## config.mk

```make
export PLATFORM = asap7
export DESIGN_NAME = fpga_msg_packer
export DESIGN_NICKNAME = d
export VERILOG_FILES = /design/src/rtl/fpga_msg_packer_pkg.sv /design/src/rtl/fpga_msg_line_ctr.sv /design/src/rtl/fpga_msg_packer.sv
export SDC_FILE = /design/constraint.sdc
export NUM_CORES = 1
export LEC_CHECK = 0
export BUFFER_PORTS_ARGS = -buffer_cell BUFx3_ASAP7_75t_R
export CELL_PAD_IN_SITES_DETAIL_PLACEMENT = 0
export CELL_PAD_IN_SITES_GLOBAL_PLACEMENT = 1
export CORE_AREA = 0.8 0.8 13.1 19.4
export CORNER = BC
export CTS_CLUSTER_DIAMETER = 40
export DETAILED_ROUTE_END_ITERATION = 16
export DIE_AREA = 0 0 13.9 20.2
export PLACE_DENSITY_LB_ADDON = 0.25
export SYNTH_ARGS = -nofsm -noshare
export SYNTH_HDL_FRONTEND = slang
export SYNTH_SLANG_ARGS = --single-unit
export TNS_END_PERCENT = 5
```

## constraint.sdc

```tcl
# times in ps, capacitances in fF
create_clock -name bus_clk -period 530 [get_ports bus_clk]
set_clock_uncertainty 10 [all_clocks]
set_input_delay 53 -clock bus_clk [delete_from_list [all_inputs] [get_ports bus_clk]]
set_output_delay 53 -clock bus_clk [all_outputs]
set_load 3 [all_outputs]
```

## src/rtl/fpga_msg_packer_pkg.sv

```systemverilog
// fpga_msg_packer_pkg
// Shared definitions for the FPGA->PC message packer: packet sync nibbles,
// counter widths and the packer state encoding.
// Optional feature macro: FPGA_MSG_CHECKSUM_EN (adds the CHECKSUM state use).
package fpga_msg_packer_pkg;

    localparam logic [3:0] HDR_SYNC = 4'hA;
    localparam logic [3:0] TRL_SYNC = 4'h5;

    localparam int CNT_W = 12;   // n_col / n_row width, as carried in the packets
    localparam int FRM_W = 20;   // n_frame width; header carries the low 16 bits

    typedef enum logic [2:0] {
        ST_IDLE     = 3'd0,
        ST_HEADER   = 3'd1,
        ST_PAYLOAD  = 3'd2,
        ST_TRAILER  = 3'd3,
        ST_CHECKSUM = 3'd4,
        ST_ERROR    = 3'd5
    } state_t;

endpackage

```

## src/rtl/fpga_msg_line_ctr.sv

```systemverilog
// fpga_msg_line_ctr
// Column / row / frame counters for the message packer plus the protocol
// limit checks.
// Ports:
//   bus_clk, reset        clock, async active-high reset
//   clr_col               header emitted: restart the column count
//   pop                   payload pixel being taken from the upstream FIFO
//   pix_sof/eol/eof       flags of the pixel being taken
//   end_line, line_eof    trailer emitted; line_eof = that line closed a frame
//   n_col, n_row          current column count / row index
//   n_frame_lo            low 16 bits of the 20-bit frame counter
//   err_pix               the pixel being popped violates the line protocol
//   err_row               the trailer being emitted hits N_ROW_MAX without eof
module fpga_msg_line_ctr
    import fpga_msg_packer_pkg::*;
#(
    parameter int N_COL_MAX = 2048,
    parameter int N_ROW_MAX = 2064
) (
    input  logic             bus_clk,
    input  logic             reset,
    input  logic             clr_col,
    input  logic             pop,
    input  logic             pix_sof,
    input  logic             pix_eol,
    input  logic             pix_eof,
    input  logic             end_line,
    input  logic             line_eof,
    output logic [CNT_W-1:0] n_col,
    output logic [CNT_W-1:0] n_row,
    output logic [15:0]      n_frame_lo,
    output logic             err_pix,
    output logic             err_row
);

    localparam logic [CNT_W-1:0] COL_LIM  = CNT_W'(N_COL_MAX);
    localparam logic [CNT_W-1:0] ROW_LAST = CNT_W'(N_ROW_MAX - 1);

    logic [FRM_W-1:0] n_frame;

    assign n_frame_lo = n_frame[15:0];

    // A pixel that would make n_col exceed the limit, an sof past the first
    // pixel of a line, or an eof that does not also end the line.
    assign err_pix = pop && ((n_col == COL_LIM) ||
                             (pix_sof && (n_col != '0)) ||
                             (pix_eof && !pix_eol));

    assign err_row = end_line && !line_eof && (n_row == ROW_LAST);

    always_ff @(posedge bus_clk or posedge reset) begin
        if (reset) begin
            n_col   <= '0;
            n_row   <= '0;
            n_frame <= '0;
        end else begin
            if (clr_col)
                n_col <= '0;
            else if (pop && !err_pix)
                n_col <= n_col + 1'b1;

            if (end_line) begin
                if (line_eof) begin
                    n_frame <= n_frame + 1'b1;
                    n_row   <= '0;
                end else begin
                    n_row <= n_row + 1'b1;
                end
            end
        end
    end

endmodule

```

## src/rtl/fpga_msg_packer.sv

```systemverilog
// fpga_msg_packer
// Drains the processed pixel FIFO (FWFT) and frames each line into a
// header / payload / trailer packet for the FPGA->PC xillybus FIFO.
// Build option: define FPGA_MSG_CHECKSUM_EN to append an XOR checksum word
// after each trailer.
// Ports:
//   bus_clk, reset        clock, async active-high reset
//   enable                start new lines while high; a line in flight always completes
//   pix_empty, pix_ack    upstream FIFO empty / pop (pop is combinational)
//   pix_data, pix_sof, pix_eol, pix_eof   upstream pixel and framing flags
//   fpga_msg_full         downstream almost-full
//   fpga_msg_valid, fpga_msg              registered write strobe and word
//   error                 sticky protocol error, cleared only by reset
//
//   state    | meaning
//   ---------+-----------------------------------------------------------
//   IDLE     | between lines; drops non-sof pixels before the frame's first header
//   HEADER   | emit {A, n_frame[15:0], n_row}
//   PAYLOAD  | one pixel per pop, until the eol pixel
//   TRAILER  | emit {5, 0, n_col}; advance row/frame
//   CHECKSUM | emit XOR of the line's payload (checksum build only)
//   ERROR    | absorbing; no pops, no words
module fpga_msg_packer
    import fpga_msg_packer_pkg::*;
#(
    parameter int XB_SIZE   = 32,
    parameter int FP_SIZE   = 32,
    parameter int N_COL_MAX = 2048,
    parameter int N_ROW_MAX = 2064
) (
    input  logic               bus_clk,
    input  logic               reset,
    input  logic               enable,
    input  logic               pix_empty,
    output logic               pix_ack,
    input  logic [FP_SIZE-1:0] pix_data,
    input  logic               pix_sof,
    input  logic               pix_eol,
    input  logic               pix_eof,
    input  logic               fpga_msg_full,
    output logic               fpga_msg_valid,
    output logic [XB_SIZE-1:0] fpga_msg,
    output logic               error
);

    state_t           state;
    logic             line_eof;
    logic             go;
    logic             pop;
    logic             drop;
    logic             clr_col;
    logic             end_line;
    logic             err_pix;
    logic             err_row;
    logic [CNT_W-1:0] n_col;
    logic [CNT_W-1:0] n_row;
    logic [15:0]      n_frame_lo;
`ifdef FPGA_MSG_CHECKSUM_EN
    logic [31:0]      csum;
`endif

    assign go       = !fpga_msg_full && (state != ST_ERROR);
    assign pop      = go && !pix_empty && (state == ST_PAYLOAD);
    // n_row==0 in IDLE means this frame has not produced a header yet, so a
    // pixel without sof is leftover from an abandoned frame.
    assign drop     = go && !pix_empty && enable && (state == ST_IDLE) &&
                      (n_row == '0) && !pix_sof;
    assign pix_ack  = !reset && (pop || drop);
    assign clr_col  = go && (state == ST_HEADER);
    assign end_line = go && (state == ST_TRAILER);

    fpga_msg_line_ctr #(
        .N_COL_MAX (N_COL_MAX),
        .N_ROW_MAX (N_ROW_MAX)
    ) u_line_ctr (
        .bus_clk    (bus_clk),
        .reset      (reset),
        .clr_col    (clr_col),
        .pop        (pop),
        .pix_sof    (pix_sof),
        .pix_eol    (pix_eol),
        .pix_eof    (pix_eof),
        .end_line   (end_line),
        .line_eof   (line_eof),
        .n_col      (n_col),
        .n_row      (n_row),
        .n_frame_lo (n_frame_lo),
        .err_pix    (err_pix),
        .err_row    (err_row)
    );

    always_ff @(posedge bus_clk or posedge reset) begin
        if (reset) begin
            state          <= ST_IDLE;
            fpga_msg_valid <= 1'b0;
            fpga_msg       <= '0;
            error          <= 1'b0;
            line_eof       <= 1'b0;
`ifdef FPGA_MSG_CHECKSUM_EN
            csum           <= '0;
`endif
        end else begin
            fpga_msg_valid <= 1'b0;
            case (state)
                ST_IDLE: begin
                    if (enable && !pix_empty && !((n_row == '0) && !pix_sof))
                        state <= ST_HEADER;
                end
                ST_HEADER: begin
                    if (go) begin
                        fpga_msg_valid <= 1'b1;
                        fpga_msg       <= XB_SIZE'({HDR_SYNC, n_frame_lo, n_row});
`ifdef FPGA_MSG_CHECKSUM_EN
                        csum           <= '0;
`endif
                        state          <= ST_PAYLOAD;
                    end
                end
                ST_PAYLOAD: begin
                    if (pop) begin
                        if (err_pix) begin
                            error <= 1'b1;
                            state <= ST_ERROR;
                        end else begin
                            fpga_msg_valid <= 1'b1;
                            fpga_msg       <= XB_SIZE'(pix_data);
`ifdef FPGA_MSG_CHECKSUM_EN
                            csum           <= csum ^ 32'(pix_data);
`endif
                            line_eof       <= pix_eof;
                            if (pix_eol)
                                state <= ST_TRAILER;
                        end
                    end
                end
                ST_TRAILER: begin
                    if (go) begin
                        fpga_msg_valid <= 1'b1;
                        fpga_msg       <= XB_SIZE'({TRL_SYNC, 16'h0, n_col});
                        if (err_row) begin
                            error <= 1'b1;
                            state <= ST_ERROR;
                        end else begin
`ifdef FPGA_MSG_CHECKSUM_EN
                            state <= ST_CHECKSUM;
`else
                            state <= ST_IDLE;
`endif
                        end
                    end
                end
`ifdef FPGA_MSG_CHECKSUM_EN
                ST_CHECKSUM: begin
                    if (go) begin
                        fpga_msg_valid <= 1'b1;
                        fpga_msg       <= XB_SIZE'(csum);
                        state          <= ST_IDLE;
                    end
                end
`endif
                ST_ERROR: begin
                    error <= 1'b1;
                end
                default: state <= ST_IDLE;
            endcase
        end
    end

endmodule

```

## asap7_excerpts/config.mk

```make
# Excerpt of asap7/config.mk
# The design's config.mk overrides what is set with ?=.
export DONT_USE_CELLS          = *x1p*_ASAP7* *xp*_ASAP7*
export DONT_USE_CELLS          += SDF* ICG*
export IO_PLACER_H             ?= M4
export IO_PLACER_V             ?= M5
export PLACE_DENSITY ?= 0.60
export MIN_ROUTING_LAYER       ?= M2
export MIN_CLK_ROUTING_LAYER   ?= M4
export MAX_ROUTING_LAYER       ?= M7
```

## asap7_excerpts/tech.lef

```lef
# Excerpt of asap7/lef/asap7_tech_1x_201209.lef
LAYER M1
  TYPE ROUTING ;
  DIRECTION VERTICAL ;
  PITCH 0.036 ;
  WIDTH 0.018 ;
END M1
LAYER M2
  TYPE ROUTING ;
  DIRECTION HORIZONTAL ;
  WIDTH 0.018 ;
  PITCH 0.045 0.036 ;
END M2
LAYER M3
  TYPE ROUTING ;
  DIRECTION VERTICAL ;
  PITCH 0.036 ;
  WIDTH 0.018 ;
END M3
LAYER M4
  TYPE ROUTING ;
  DIRECTION HORIZONTAL ;
  PITCH 0.048 ;
  WIDTH 0.024 ;
END M4
LAYER M5
  TYPE ROUTING ;
  DIRECTION VERTICAL ;
  PITCH 0.048 ;
  WIDTH 0.024 ;
END M5
LAYER M6
  TYPE ROUTING ;
  DIRECTION HORIZONTAL ;
  PITCH 0.064 ;
  WIDTH 0.032 ;
END M6
LAYER M7
  TYPE ROUTING ;
  DIRECTION VERTICAL ;
  PITCH 0.064 ;
  WIDTH 0.032 ;
  TYPE ROUTING ;
  DIRECTION VERTICAL ;
END M7
# Excerpt of asap7/lef/asap7sc7p5t_28_R_1x_220121a.lef
SITE asap7sc7p5t
  CLASS CORE ;
  SIZE 0.054 BY 0.270 ;
END asap7sc7p5t
```

## asap7_excerpts/setRC.tcl

```tcl
# Excerpt of asap7/setRC.tcl
# kohm/um and fF/um, for estimates until the routed wires are extracted.
set_layer_rc -layer M2 -resistance 4.62311E-02 -capacitance 1.84542E-01
set_layer_rc -layer M3 -resistance 3.63251E-02 -capacitance 1.53955E-01
set_layer_rc -layer M4 -resistance 2.03083E-02 -capacitance 1.89434E-01
set_layer_rc -layer M5 -resistance 1.93005E-02 -capacitance 1.71593E-01
set_layer_rc -layer M6 -resistance 1.18619E-02 -capacitance 1.76146E-01
set_layer_rc -layer M7 -resistance 1.25311E-02 -capacitance 1.47030E-01
set_wire_rc -signal -resistance 3.23151E-02 -capacitance 1.73323E-01
set_wire_rc -clock -resistance 5.13971E-02 -capacitance 1.44549E-01
```

## asap7_excerpts/cells.lib

```liberty
/* Excerpt of the cell library that the flow read, with its values unchanged. It holds, for a
   selection of cell families, the type with the most total area after synthesis of run 1. It also
   covers part of the worst setup path after synthesis of run 1. Delay tables are given for some
   arcs of that path, cut to the rows and columns near its slews and loads. Units and nominal
   conditions, the same in each file, are given once. Other cells, attributes and tables are
   omitted. */
/* asap7/lib/NLDM/asap7sc7p5t_INVBUF_RVT_FF_nldm_220122.lib.gz */
library (asap7sc7p5t_INVBUF_RVT_FF_nldm_211120) {
  delay_model : table_lookup;
  capacitive_load_unit (1,ff);
  leakage_power_unit : "1pW";
  time_unit : "1ps";
  voltage_unit : "1V";
  nom_temperature : 0;
  nom_voltage : 0.77;
  operating_conditions (PVT_0P77V_0C) {
    process : 1;
    temperature : 0;
    voltage : 0.77;
  }
  lu_table_template (delay_template_7x7_x1) {
    variable_1 : input_net_transition;
    variable_2 : total_output_net_capacitance;
  }
  cell (INVx1_ASAP7_75t_R) {
    area : 0.04374;
    leakage_power () {
      value : 32.6162;
    }
    pin (Y) {
      direction : output;
      function : "!A";
      timing () {
        related_pin : "A";
        timing_sense : negative_unate;
        timing_type : combinational;
        cell_rise (delay_template_7x7_x1) {
          index_1 ("5, 10");
          index_2 ("23.04, 46.08");
          values ( \
            "63.8098, 124.057", \
            "65.3812, 125.717" \
          );
        }
      }
    }
    pin (A) {
      direction : input;
      capacitance : 0.683716;
    }
  }
}
/* asap7/lib/NLDM/asap7sc7p5t_OA_RVT_FF_nldm_211120.lib.gz */
library (asap7sc7p5t_OA_RVT_FF_nldm_211120) {
  cell (OAI21x1_ASAP7_75t_R) {
    area : 0.11664;
    leakage_power () {
      value : 91.5746;
    }
    pin (Y) {
      direction : output;
      function : "(!A1 * !A2) + (!B)";
    }
    pin (A1) {
      direction : input;
      capacitance : 1.23921;
    }
    pin (A2) {
      direction : input;
      capacitance : 1.07892;
    }
    pin (B) {
      direction : input;
      capacitance : 1.37889;
    }
  }
}
/* asap7/lib/NLDM/asap7sc7p5t_SIMPLE_RVT_FF_nldm_211120.lib.gz */
library (asap7sc7p5t_SIMPLE_RVT_FF_nldm_250407) {
  lu_table_template (delay_template_7x7) {
    variable_1 : input_net_transition;
    variable_2 : total_output_net_capacitance;
  }
  cell (AND3x1_ASAP7_75t_R) {
    area : 0.08748;
    pin (Y) {
      direction : output;
      function : "(A * B * C)";
      timing () {
        related_pin : "A";
        timing_sense : positive_unate;
        timing_type : combinational;
        cell_rise (delay_template_7x7) {
          index_1 ("160, 320");
          index_2 ("2.88, 5.76");
          values ( \
            "42.2992, 50.426", \
            "52.4611, 60.7998" \
          );
        }
      }
    }
    pin (A) {
      direction : input;
      capacitance : 0.653322;
    }
    pin (B) {
      direction : input;
      capacitance : 0.612447;
    }
    pin (C) {
      direction : input;
      capacitance : 0.645417;
    }
  }
  cell (AND4x1_ASAP7_75t_R) {
    area : 0.10206;
    cell_leakage_power : 60.849;
    leakage_power () {
      value : 60.849;
    }
    pin (Y) {
      direction : output;
      function : "(A * B * C * D)";
    }
    pin (A) {
      direction : input;
      capacitance : 0.65759;
    }
    pin (B) {
      direction : input;
      capacitance : 0.613859;
    }
    pin (C) {
      direction : input;
      capacitance : 0.612111;
    }
    pin (D) {
      direction : input;
      capacitance : 0.630056;
    }
  }
}
/* asap7/lib/NLDM/asap7sc7p5t_SEQ_RVT_FF_nldm_220123.lib */
library (asap7sc7p5t_SEQ_RVT_FF_nldm_220123) {
  cell (DFFASRHQNx1_ASAP7_75t_R) {
    area : 0.37908;
    leakage_power () {
      value : 190.671;
    }
    pin (QN) {
      direction : output;
      function : "IQN";
    }
    pin (CLK) {
      direction : input;
      capacitance : 0.503152;
    }
    pin (D) {
      direction : input;
      capacitance : 0.623429;
    }
    pin (RESETN) {
      direction : input;
      capacitance : 0.802909;
    }
    pin (SETN) {
      direction : input;
      capacitance : 1.16446;
    }
    ff (IQN,IQNN) {
      clear : "!SETN";
      clocked_on : "CLK";
      next_state : "!D";
      preset : "!RESETN";
    }
  }
}
```

* Word level (Yosys, flattened, before mapping) *
Index checks and enable logic that the tools add are counted.

storage, ports and cells
  flip-flop bits (word level) = 82
  input bits = 40
  output and inout port bits = 35
  word-level logic and storage cells = 95

cells by class
  add/subtract/negate cells = 3
  equality and inequality tests = 15
  muxes and demuxes = 25
  bitwise logic cells = 2
  reduce and logical (&&, ||, !) cells = 42

operators by type and width
  cell                     number
  $mux W32                 4
  $pmux W32 S3             1
  $mux W12                 3
  $add A12 B1 Y12 const B  2
  $eq A12 B12 Y1 const B   2
  $mux W3                  7
  $add A20 B1 Y20 const B  1
  $logic_and A1 B1 Y1      19
  $pmux W3 S5              1
  $logic_not A12 Y1        1
  $reduce_bool A12 Y1      1
  $ne A2 B2 Y1 const B     5
  $reduce_and A5 Y1        2
  $logic_not A1 Y1         8
  $mux W1                  7
  $eq A3 B2 Y1 const B     2
  $reduce_and A6 Y1        1
  $reduce_bool A3 Y1       2
  $ne A2 B1 Y1 const B     2
  $eq A3 B1 Y1 const B     1
  $eq A3 B3 Y1 const B     1
  $logic_not A3 Y1         1
  $logic_or A1 B1 Y1       3
  $ne A3 B2 Y1 const B     1
  other kinds (8)          9

* Longest topological paths before layout *
Gate-level depths: netlist of run 1.

  depth in word-level cells = 9
  mapped depth = 9
  mapped depth without buffers = 6

* Modules after synthesis *
Synthesis of run 1 repeated with hierarchy kept, for this count alone.

unflattened totals
  cells, all modules = 464
  area total of the unflattened synthesis = 65.056 sq um

modules (own cells, without submodules)
  module             times used  cells an instance  area an instance (sq um)  sequential area each (sq um)
  fpga_msg_packer    1           247                33.549                    14.405
  fpga_msg_line_ctr  1           217                31.507                    15.163

* Worst setup path before layout of run 1 *
OpenSTA, ideal clock, no wires.

  path type = input-to-output
  start point = in reset
  end point = out pix_ack
  arrival = 276.6 ps
  data required time = 467.0 ps
  slack = 190.4 ps
  stages = 2
  buffers on the path = 0
  cells stage by stage = INVx1 AND3x1

on the way
  cells in the longest elaborated chain, start to end = 2

RTL lines
  what                        RTL line               source
  from (decl)                 fpga_msg_packer.sv:32  input logic reset,
  $logic_not A1 Y1 (no line)  --
  $logic_and A1 B1 Y1         fpga_msg_packer.sv:68  assign pix_ack = !reset && (pop || drop);
  to (decl)                   fpga_msg_packer.sv:35  output logic pix_ack,

No other way between the ends.

* Worst setup path after layout of run 1 *
  start point = reg state[1]
  end point = reg fpga_msg[28]

on the way
  cells in the longest elaborated chain, start to end = 7
  elaborated cells between the ends (all ways) = 15
  classes of those cells = eq/ne (8); mux (1); reduce/logical (6)

RTL lines
  what                               RTL line                 source
  from (decl)                        fpga_msg_packer.sv:46    state_t state;
  from (signal assigned)             fpga_msg_packer.sv:94    state <= ST_IDLE;
  from (signal assigned)             fpga_msg_packer.sv:107   state <= ST_HEADER;
  from (signal assigned)             fpga_msg_packer.sv:116   state <= ST_PAYLOAD;
  $ne A3 B3 Y1                       fpga_msg_packer.sv:62    assign go = !fpga_msg_full && (state != ST_ERROR);
  $logic_and A1 B1 Y1                fpga_msg_packer.sv:62
  $logic_and A1 B1 Y1 (2 in series)  fpga_msg_packer.sv:63    assign pop = go && !pix_empty && (state == ST_PAYLOAD);
  $logic_and A1 B1 Y1                fpga_msg_line_ctr.sv:45  assign err_pix = pop && ((n_col == COL_LIM) ||
  $ne A2 B2 Y1 (no line)             --
  $reduce_and A5 Y1 (no line)        --
  to (signal assigned)               fpga_msg_packer.sv:112   fpga_msg <= XB_SIZE'({HDR_SYNC, n_frame_lo, n_row});
  to (signal assigned)               fpga_msg_packer.sv:126   fpga_msg <= XB_SIZE'(pix_data);
  to (signal assigned)               fpga_msg_packer.sv:139   fpga_msg <= XB_SIZE'({TRL_SYNC, 16'h0, n_col});
  to (decl)                          fpga_msg_packer.sv:42    output logic [XB_SIZE-1:0] fpga_msg,

Parallel ways exist; a longest one is shown, timed or not.
A chain may end at the register's enable or synchronous reset.

* The excerpt's cells in the synthesized netlist of run 1 *
cells by type
  library cell                   number  area of all instances (sq um)
  DFFASRHQNx1                    78      29.568
  INVx1                          72      3.149
  AND4x1                         28      2.858
  OAI21x1                        21      2.449
  AND3x1                         23      2.012
  types not in the excerpt (25)  255     26.827
  total                          477     66.864

* Cell delays on the worst setup path before layout of run 1 *
OpenSTA, ideal clock, no wires.

start of the path
  path type = input-to-output
  arrival at the input port = 53.0 ps

arcs
  library cell  timing arc  transitions   input transition (ps)  load capacitance (fF)  arc delay (ps)
  INVx1         A to Y      fall to rise  0.0                    63.28                  167.3
  AND3x1        A to Y      rise to rise  375.3                  3.00                   56.3

end of the path
  arrival = 276.6 ps
  data required time = 467.0 ps
  slack = 190.4 ps

==> impl_metrics.yaml, run 1 <==
status:
  status: "finished clean"
timing:
  rsz0062_at_grt: "false"
  hold_viol: 0
  post-route-min-period_ps: 368
  setup_viol: 0
  worst_slew_pin_slew_ps: 244
  fmaxAchievable_mhz: 2720
  slew_violations: 0
  timing.final.crit_share_pct: 69.4
  slew_headroom_pct: 23.8
  setup_tns_ps: 0
detailed_routing:
  ant_nets: 0
  drtIter0Drc: 136
  drcViolationCount: 0
  vias: 4868
  drt_wl_total_um: 1590
  routedWlPerCell_um: 2.12
  via_per_inst: 6.49
  dr.pass1.iters: 4
logic_synthesis:
  synth_flop_cell: "DFFASRHQNx1"
  ys_async_sr_fraction_pct: 100
  ys_ff_latch: 78
  syn_inst: 477
  avgSynthCellArea_um2: 0.140
  yosysSeqAreaShare_pct: 44.2
  ys_types: 30
  yosysWarnings: 1
  synth_area_um2: 66.9
worst_setup_path:
  cp_cell_sequence: "INVx1 -> AND4x1 -> NAND3x1 -> AND3x1 -> INVx4 -> AO21x1"
  reg2regPathDepth: 6
  rrSetupSlack_ps: 162
  end_kind: "flip-flop"
  worstSetupStartpointType: "flip-flop"
  critical_path.max_stage_delay_ps: 83
  cp.required_ps: 565
  cp_slowest_cell: "AND3x1"
  r2r-start: "state[1]$_DFFE_PP0P_"
  worstPathMaxFanout: 21
  reg2reg_to: "fpga_msg[28]$_DFFE_PP0P_"
  path_class: "flip-flop to flip-flop"
  critPathLaunch: "state[1]$_DFFE_PP0P_"
  worstPathArrival_ps: 403
cts:
  cts_max_path_buffers: 2
  cts_made_buffers: 9
  path_clk_slew_ps: 20
  post_cts_resized: 0
  worstSkewPairLatency_ps: 49
  cts_hold_buf: 0
  cts_tree: "done"
  htree_num_levels: 3
  root_buffer: "BUFx4"
  cts_setup_buffers: 0
  clkSinkCount: 78
min_path:
  whs_path_depth: 3
  min_to: "fpga_msg[20]$_DFFE_PP0P_"
  hold_start: "pix_data[20]"
  hold_class: "primary input to flip-flop"
die:
  dieArea_um2: 281
  start_util_pct: 29.7
  rows: 68
  design.core.area_um2: 225
  die_h_um: 20.2
  die_x_um: 13.9
  pin_count: 75
global_routing:
  grt_max_degree: 59
  m3_usage_pct: 15.2
  gr-usage-m4_pct: 2.04
  m2_usage_pct: 14.9
  grt_overflow_total: 0
  busiest_layer: "M3"
  grt_pass1_wl_um: 2470
  grt_usage_pct: 7.06
  grt_pass1_vias: 4517
power_and_ir_drop:
  power_mw: 1.24
  p_leak_nw: 38.6
  power.density_nw_per_um2: 15500
  ir_drop_uv: 2430
job:
  drv_cap: 0
layout:
  multi_input_area_um2: 31.4
  layout_common_cells: "78 x DFFASRHQNx1, 78 x TIEHIx1, 76 x BUFx3"
  diodes: 0
  instances_no_fill: 750
  register_area_um2: 29.6
  nFillCells: 1157
  nets: 649
  drive_gt1_share_pct: 26.4
  syn_to_final_growth_pct: 20.0
place:
  port_buffers: 74
  gp_routability_congestion: 0.540
  hpwlAfterDp_um: 1190
  dp.cells: 734
-- metrics by stage --
stage | util, % | cell area, µm² | hold slack (ps) | setup WS [ps]
floorplan | - | 70.2 | 32.0 | 190
global placement | 34.8 | 78.3 | 33.4 | 174
detailed placement | 34.8 | 78.3 | 33.8 | 168
CTS | 35.6 | 80.2 | 2.96 | 164
global route | 35.6 | 80.2 | 1.29 | 150
finish | 35.6 | 80.2 | 4.52 | 162
-- synthesized netlist by cell type, drive strengths merged, types with 2 or more instances --
cell | number | area [µm²]
AND2 | 14 | 1.22
OA21 | 10 | 1.02
AO31 | 2 | 0.467
OR5 | 5 | 0.583
OR2 | 10 | 0.875
OA211 | 17 | 1.98
NOR3 | 3 | 0.481
XNOR2 | 18 | 2.93
OAI21 | 21 | 2.45
NAND2 | 23 | 2.01
AND3 | 23 | 2.01
OR4 | 23 | 2.35
AOI21 | 20 | 2.33
AND4 | 28 | 2.86
NOR2 | 11 | 0.962
DFFASRHQN | 78 | 29.6
AO32 | 3 | 0.350
AO21 | 26 | 2.27
BUF | 32 | 2.58
INV | 73 | 3.24
OR3 | 17 | 1.49
AOI22 | 16 | 2.33
-- area by class of cell --
class | count | area share (%)
Sequential cell | 78 | 36.9
Clock buffer | 12 | 2.02
Tie cell | 78 | 4.25
Clock inverter | 4 | 0.382
Multi-Input combinational cell | 293 | 39.2
Timing Repair Buffer | 76 | 8.29
Tap cell | 136 | 4.94
Inverter | 73 | 4.05
-- registers in the layout, indices dropped and copies added, names as in the netlist --
| register | cells |
|---|---|
| state | 3 |
| fpga_msg | 32 |
| u_line_ctr.n_row | 12 |
| line_eof | 1 |
| u_line_ctr.n_frame | 16 |
| fpga_msg_valid | 1 |
| error | 1 |
| u_line_ctr.n_col | 12 |
-- worst max-delay path: cells and delay by family (launching register included) --
kind / cells / cell delay [ps]
flops: 1 / 59
buf+inv: 2 / 70
simple gates: 3 / 188
compound gates: 1 / 27
-- kinds of logic (layout without fill, tap and decap cells) --
family / after synthesis / after routing / synth area share (%)
buffers and inverters: 105 / 165 / 8.70
AND/OR/NAND/NOR: 159 / 159 / 22.6
other: 1 / 78 / 0.0654
AO/OA/AOI/OAI: 116 / 116 / 20.0
flip-flops: 78 / 78 / 44.2
XOR/XNOR: 18 / 18 / 4.38
-- where the power goes --
group          switching [mW]  internal, mW
clock network          0.0819        0.0826
registers              0.0907         0.324
logic                   0.351         0.309
-- per-layer routing --
| layer | wire length (µm) | share of wire [%] |
|---|---|---|
| M2 | 584 | 37 |
| M5 | 46 | 2.9 |
| M3 | 844 | 53 |
| M7 | 0 | 0 |
| M4 | 112 | 7.1 |
| M6 | 0 | 0 |
-- worst max path at each step --
stage	to	slack [ps]
global placement	fpga_msg[28]$_DFFE_PP0P_	174
floorplan	pix_ack	190
detailed placement	fpga_msg[30]$_DFFE_PP0P_	168
CTS	fpga_msg[28]$_DFFE_PP0P_	164
finish	fpga_msg[28]$_DFFE_PP0P_	162
global route	fpga_msg[28]$_DFFE_PP0P_	150
(Power assumes the default switching activity.)
==> inputs of run 2 (changes only) <==
==> constraint.sdc (replaced) <==
# times in ps, capacitances in fF
create_clock -name bus_clk -period 310 [get_ports bus_clk]
set_clock_uncertainty 10 [all_clocks]
set_input_delay 31 -clock bus_clk [delete_from_list [all_inputs] [get_ports bus_clk]]
set_output_delay 31 -clock bus_clk [all_outputs]
set_load 3 [all_outputs]
==> impl_metrics.yaml, run 2 (synthesized netlist as in run 1, its figures left out) <==
min_path:
  hold_start: "pix_data[20]"
  hold_class: "primary input to flip-flop"
  whs_path_depth: 5
  min_to: "fpga_msg[20]$_DFFE_PP0P_"
die:
  die_h_um: 20.2
  dieArea_um2: 281
  start_util_pct: 29.7
  rows: 68
  pin_count: 75
  die_x_um: 13.9
  design.core.area_um2: 225
job:
  drv_cap: 0
layout:
  layout_common_cells: "83 x BUFx3, 78 x DFFASRHQNx1, 78 x TIEHIx1"
  final_common_cell: "BUFx3"
  top_regs: "fpga_msg x32, u_line_ctr.n_frame x16"
  nets: 695
  drive_gt1_share_pct: 31.5
  final_core_util_pct: 37.0
  diodes: 0
  largest_reg_flops: 32
  largest-register: "fpga_msg"
  syn_to_final_growth_pct: 24.7
  nFillCells: 1150
timing:
  slew_violations: 0
  rsz0062_at_grt: "false"
  timing.final.crit_share_pct: 93.5
  fmaxAchievable_mhz: 3450
  post-route-min-period_ps: 290
  setup_tns_ps: 0
  setup_viol: 0
  worst_slew_pin_slew_ps: 111
  hold_viol: 0
  slew_headroom_pct: 65.4
worst_setup_path:
  cp.required_ps: 269
  r2r-start: "u_line_ctr.n_col[4]$_DFFE_PP0P_"
  worstPathArrival_ps: 249
  worstSetupStartpointType: "flip-flop"
  reg2regPathDepth: 6
  rrSetupSlack_ps: 49
  worstPathMaxFanout: 5
  critPathLaunch: "u_line_ctr.n_row[7]$_DFFE_PP0P_"
  path_class: "flip-flop to output port"
  end_kind: "output port"
  reg2reg_to: "fpga_msg[28]$_DFFE_PP0P_"
place:
  hpwlAfterDp_um: 1200
  port_buffers: 74
  gp_routability_congestion: 0.590
global_routing:
  grt_max_degree: 79
  grt_usage_pct: 7.15
  grt_overflow_total: 0
  grt_pass1_vias: 4843
  grt_pass1_wl_um: 2520
power_and_ir_drop:
  switching_power_mw: 0.903
  p_int_mw: 1.19
  ir_drop_uv: 4620
  p_leak_nw: 40.8
  power.density_nw_per_um2: 25000
  clock_power_share_pct: 11.5
  seqPwrFrac_pct: 33.5
  p_sw_share_pct: 43.2
  pwr-share-comb_pct: 55.0
cts:
  worstSkewPairLatency_ps: 49
  path_clk_slew_ps: 20
  cts_setup_buffers: 0
  cts_tree: "done"
  clkSinkCount: 78
  htree_num_levels: 3
  post_cts_resized: 0
  root_buffer: "BUFx4"
  cts_max_path_buffers: 2
  cts_made_buffers: 9
detailed_routing:
  drt_wl_total_um: 1630
  dr.pass1.iters: 4
  routedWlPerCell_um: 2.05
  via_per_inst: 6.46
  vias: 5144
  drcViolationCount: 0
  drtIter0Drc: 111
  ant_nets: 0
status:
  status: "finished clean"
## run 2: final cells by class
class | count | area (µm²) | share of cell area [%]
Clock buffer | 11 | 1.17 | 1.40
Inverter | 73 | 3.25 | 3.90
Tap cell | 136 | 3.97 | 4.76
Sequential cell | 78 | 29.6 | 35.5
Tie cell | 78 | 3.41 | 4.09
Timing Repair Buffer | 122 | 10.2 | 12.2
Multi-Input combinational cell | 293 | 31.4 | 37.7
Clock inverter | 5 | 0.394 | 0.472
## run 2: worst max-delay path by stage
stage / end / slack, ps / cells after the start
final: pix_ack / 20 / 6
after global routing: pix_ack / 13 / 6
after global placement: u_line_ctr.n_col[2]$_DFFE_PP0P_ / 58 / 5
after detailed placement: u_line_ctr.n_col[2]$_DFFE_PP0P_ / 55 / 5
after CTS: pix_ack / 19 / 6
after floorplan: pix_ack / 14 / 2
## run 2: through the flow
stage / setup slack (ps) / cells / hold slack [ps] / instance area [µm²] / power [mW]
2_1_floorplan: 14.4 / 554 / 23.9 / 70.2 / 1.63
3_3_place_gp: 57.8 / 742 / 33.5 / 79.0 / 1.85
3_5_place_dp: 55.2 / 742 / 33.8 / 79.0 / 1.85
4_1_cts: 18.6 / 794 / 0.456 / 83.2 / 2.10
5_1_grt: 13.4 / 796 / 4.87 / 83.4 / 2.16
6_report: 20.2 / 796 / 7.12 / 83.4 / 2.09
## run 2: routing by layer
metal	global-route usage [%]	wire, µm	share of wire, %	up-vias
M5	2.51	47	2.9	0
M4	1.47	101	6.2	39
M3	15.8	881	54	252
M6	0	0	0	0
M2	14.8	598	37	2930
M7	0	0	0	-
M1	-	-	-	1923
## run 2: critical path, cell delays in order (launching register included)
cell,delay (ps)
DFFASRHQNx1,59
AND4x1,27
AND4x1,28
AND4x1,28
AO32x1,19
AND3x1,21
BUFx3,16
## run 2: timing repair
| item | CTS | global route |
|---|---|---|
| setup endpoints to repair | 0 | 0 |
| hold buffers | 36 | 2 |
| endpoints found under the hold margin | 20 | 5 |
## run 2: power groups by stage
stage | sequential (mW) | combinational [mW] | clock (mW)
global placement | 0.710 | 1.14 | 0
CTS | 0.702 | 1.15 | 0.242
global route | 0.712 | 1.20 | 0.251
finish | 0.700 | 1.15 | 0.240
detailed placement | 0.712 | 1.14 | 0
floorplan | 0.672 | 0.953 | 0
==> inputs of run 3 (changes only) <==
--- a/config.mk
+++ b/config.mk
@@ -5,14 +5,15 @@
 export SDC_FILE = /design/constraint.sdc
 export NUM_CORES = 1
 export LEC_CHECK = 0
+export ABC_AREA = 1
 export BUFFER_PORTS_ARGS = -buffer_cell BUFx3_ASAP7_75t_R
 export CELL_PAD_IN_SITES_DETAIL_PLACEMENT = 0
 export CELL_PAD_IN_SITES_GLOBAL_PLACEMENT = 1
-export CORE_AREA = 0.8 0.8 13.1 19.4
+export CORE_AREA = 0.8 0.8 13.9 20.6
 export CORNER = BC
-export CTS_CLUSTER_DIAMETER = 40
+export CTS_CLUSTER_DIAMETER = 5
 export DETAILED_ROUTE_END_ITERATION = 16
-export DIE_AREA = 0 0 13.9 20.2
+export DIE_AREA = 0 0 14.7 21.4
 export PLACE_DENSITY_LB_ADDON = 0.25
 export SYNTH_ARGS = -nofsm -noshare
 export SYNTH_HDL_FRONTEND = slang
==> impl_metrics.yaml, run 3 <==
logic_synthesis:
  yosysMostFrequentCell: "INVx1"
  yosysSeqAreaShare_pct: 38.9
  ys_types: 32
  post-synth-top-area-fraction_pct: 38.9
  synthTopCellsByCount: "89 x INVx1, 78 x DFFASRHQNx1, 77 x NAND2x1, 48 x NOR2x1, 37 x NAND3x1"
  avgSynthCellArea_um2: 0.139
  yosysTopAreaCell: "DFFASRHQNx1"
  syn_inst: 547
  synth_flop_cell: "DFFASRHQNx1"
  ys_ff_latch: 78
  ys_async_sr_fraction_pct: 100
  synth_area_um2: 76.0
  yosysWarnings: 1
  yosys-top-cells-area: "DFFASRHQNx1 39%, NAND2x1 8.9%, NAND3x1 7.8%, NAND2x2 6.1%, NOR2x1 5.5%"
worst_setup_path:
  cp_cell_sequence: "INVx1 -> AND3x1 -> NAND2x1 -> INVx1 -> AND3x1 -> XOR2x2"
  worstPathArrival_ps: 308
  cp.required_ps: 335
  worstSetupStartpointType: "flip-flop"
  rrSetupSlack_ps: 27
  path_class: "flip-flop to flip-flop"
  reg2reg_to: "u_line_ctr.n_frame[8]$_DFFE_PP0P_"
  critical_path.max_stage_delay_ps: 62
  r2r-start: "state[0]$_DFFE_PP0P_"
  end_kind: "flip-flop"
  reg2regPathDepth: 6
  cp_slowest_cell: "DFFASRHQNx1"
  worstPathMaxFanout: 12
layout:
  nets: 761
  final_common_cell: "INVx1"
  syn_to_final_growth_pct: 21.4
  largest-register: "fpga_msg"
  diodes: 0
  top_regs: "fpga_msg x32, u_line_ctr.n_frame x16"
  drive_gt1_share_pct: 27.9
  nFillCells: 1265
  largest_reg_flops: 32
  layout_common_cells: "88 x INVx1, 79 x BUFx3, 78 x DFFASRHQNx1, 78 x TIEHIx1, 77 x NAND2x1"
  final_core_util_pct: 35.9
global_routing:
  m2_usage_pct: 13.0
  grt_pass1_wl_um: 2580
  gr-usage-m4_pct: 1.33
  grt_pass1_vias: 4936
  grt_usage_pct: 6.71
  grt_max_degree: 79
  m3_usage_pct: 15.4
  busiest_layer: "M3"
  grt_overflow_total: 0
status:
  status: "finished clean"
timing:
  fmaxAchievable_mhz: 3530
  setup_viol: 0
  setup_tns_ps: 0
  hold_viol: 0
  rsz0062_at_grt: "false"
  slew_violations: 0
  timing.final.crit_share_pct: 91.3
  post-route-min-period_ps: 283
  worst_slew_pin_slew_ps: 145
  slew_headroom_pct: 54.8
cts:
  htree_num_levels: 3
  post_cts_resized: 0
  cts_hold_buf: 27
  path_clk_slew_ps: 18
  cts_tree: "done"
  cts_setup_buffers: 0
  worstSkewPairLatency_ps: 49
  clkSinkCount: 78
  root_buffer: "BUFx4"
  cts_max_path_buffers: 2
  cts_made_buffers: 9
min_path:
  min_to: "fpga_msg[4]$_DFFE_PP0P_"
  whs_path_depth: 4
  hold_start: "pix_data[4]"
  hold_class: "primary input to flip-flop"
detailed_routing:
  via_per_inst: 5.94
  vias: 5175
  drt_wl_total_um: 1660
  drtIter0Drc: 107
  ant_nets: 0
  dr.pass1.iters: 4
  routedWlPerCell_um: 1.90
  drcViolationCount: 0
power_and_ir_drop:
  p_leak_nw: 47.5
  power.density_nw_per_um2: 22400
  ir_drop_uv: 5530
place:
  gp_routability_congestion: 0.536
  hpwlAfterDp_um: 1300
  port_buffers: 74
die:
  die_h_um: 21.4
  design.core.area_um2: 258
  start_util_pct: 29.5
  dieArea_um2: 315
  pin_count: 75
  rows: 73
  die_x_um: 14.7
job:
  drv_cap: 0
==> run 3: cell types whose count changed after synthesis, sizes merged, moves of 17 or more <==
cell,change
INV,+20
XOR2,+17
NOR2,+40
XNOR2,-18
AND4,-24
NAND3,+36
NAND2,+86
==> run 3: layer usage <==
layer / vias to the layer above / wire length [µm]
M2: 2915 / 581
M3: 192 / 936
M5: 0 / 55
M4: 53 / 83
M1: 2015 / -
M6: 0 / 0
M7: - / 0
==> run 3: worst max-delay path: cells and delay by family, from the launching register on <==
| kind | cells | cell delay, ps |
|---|---|---|
| simple gates | 3 | 105 |
| flops | 1 | 62 |
| buf+inv | 2 | 62 |
| xor+xnor | 1 | 26 |
==> run 3: area by class of cell <==
type / instances / area (µm²) / area share, %
clock buffers: 15 / 1.76 / 1.91
multi-input cells: 352 / 39.9 / 43.2
repair buffers: 109 / 9.32 / 10.1
tie cells: 78 / 3.41 / 3.69
well taps: 146 / 4.26 / 4.61
flip-flops and latches: 78 / 29.6 / 32.0
inverters: 93 / 4.17 / 4.52
==> run 3: worst max path at each step <==
stage	start	end	slack, ps	cells after the start
finish	state[0]$_DFFE_PP0P_	u_line_ctr.n_frame[8]$_DFFE_PP0P_	27	6
global route	state[0]$_DFFE_PP0P_	u_line_ctr.n_frame[8]$_DFFE_PP0P_	16	6
CTS	state[0]$_DFFE_PP0P_	pix_ack	24	5
detailed placement	state[0]$_DFFE_PP0P_	u_line_ctr.n_frame[8]$_DFFE_PP0P_	30	6
global placement	state[0]$_DFFE_PP0P_	u_line_ctr.n_frame[8]$_DFFE_PP0P_	36	6
floorplan	state[2]$_DFFE_PP0P_	u_line_ctr.n_frame[8]$_DFFE_PP0P_	75	7
==> run 3: power by group <==
group | switching (mW) | internal (mW)
clock network | 0.127 | 0.135
registers | 0.128 | 0.505
logic | 0.705 | 0.471
total | 0.960 | 1.11
==> run 3: through the flow <==
| step | power, mW | instances | instance area [µm²] | worst slack [ps] | hold slack, ps |
|---|---|---|---|---|---|
| CTS | 2.09 | 871 | 92.3 | 23.9 | 0.173 |
| global placement | 1.81 | 829 | 88.6 | 35.6 | 28.8 |
| detailed placement | 1.82 | 829 | 88.6 | 29.6 | 29.2 |
| global route | 2.16 | 871 | 92.3 | 16.1 | 0.583 |
| finish | 2.07 | 871 | 92.3 | 26.9 | 4.28 |
| floorplan | 1.63 | 624 | 79.4 | 75.0 | 23.1 |
==> run 3: kinds of logic after synthesis <==
family	share of synthesized area, %
compound gates	13.9
flops	38.9
xor+xnor	3.59
buf+inv	8.65
other cells	0.0575
simple gates	34.9
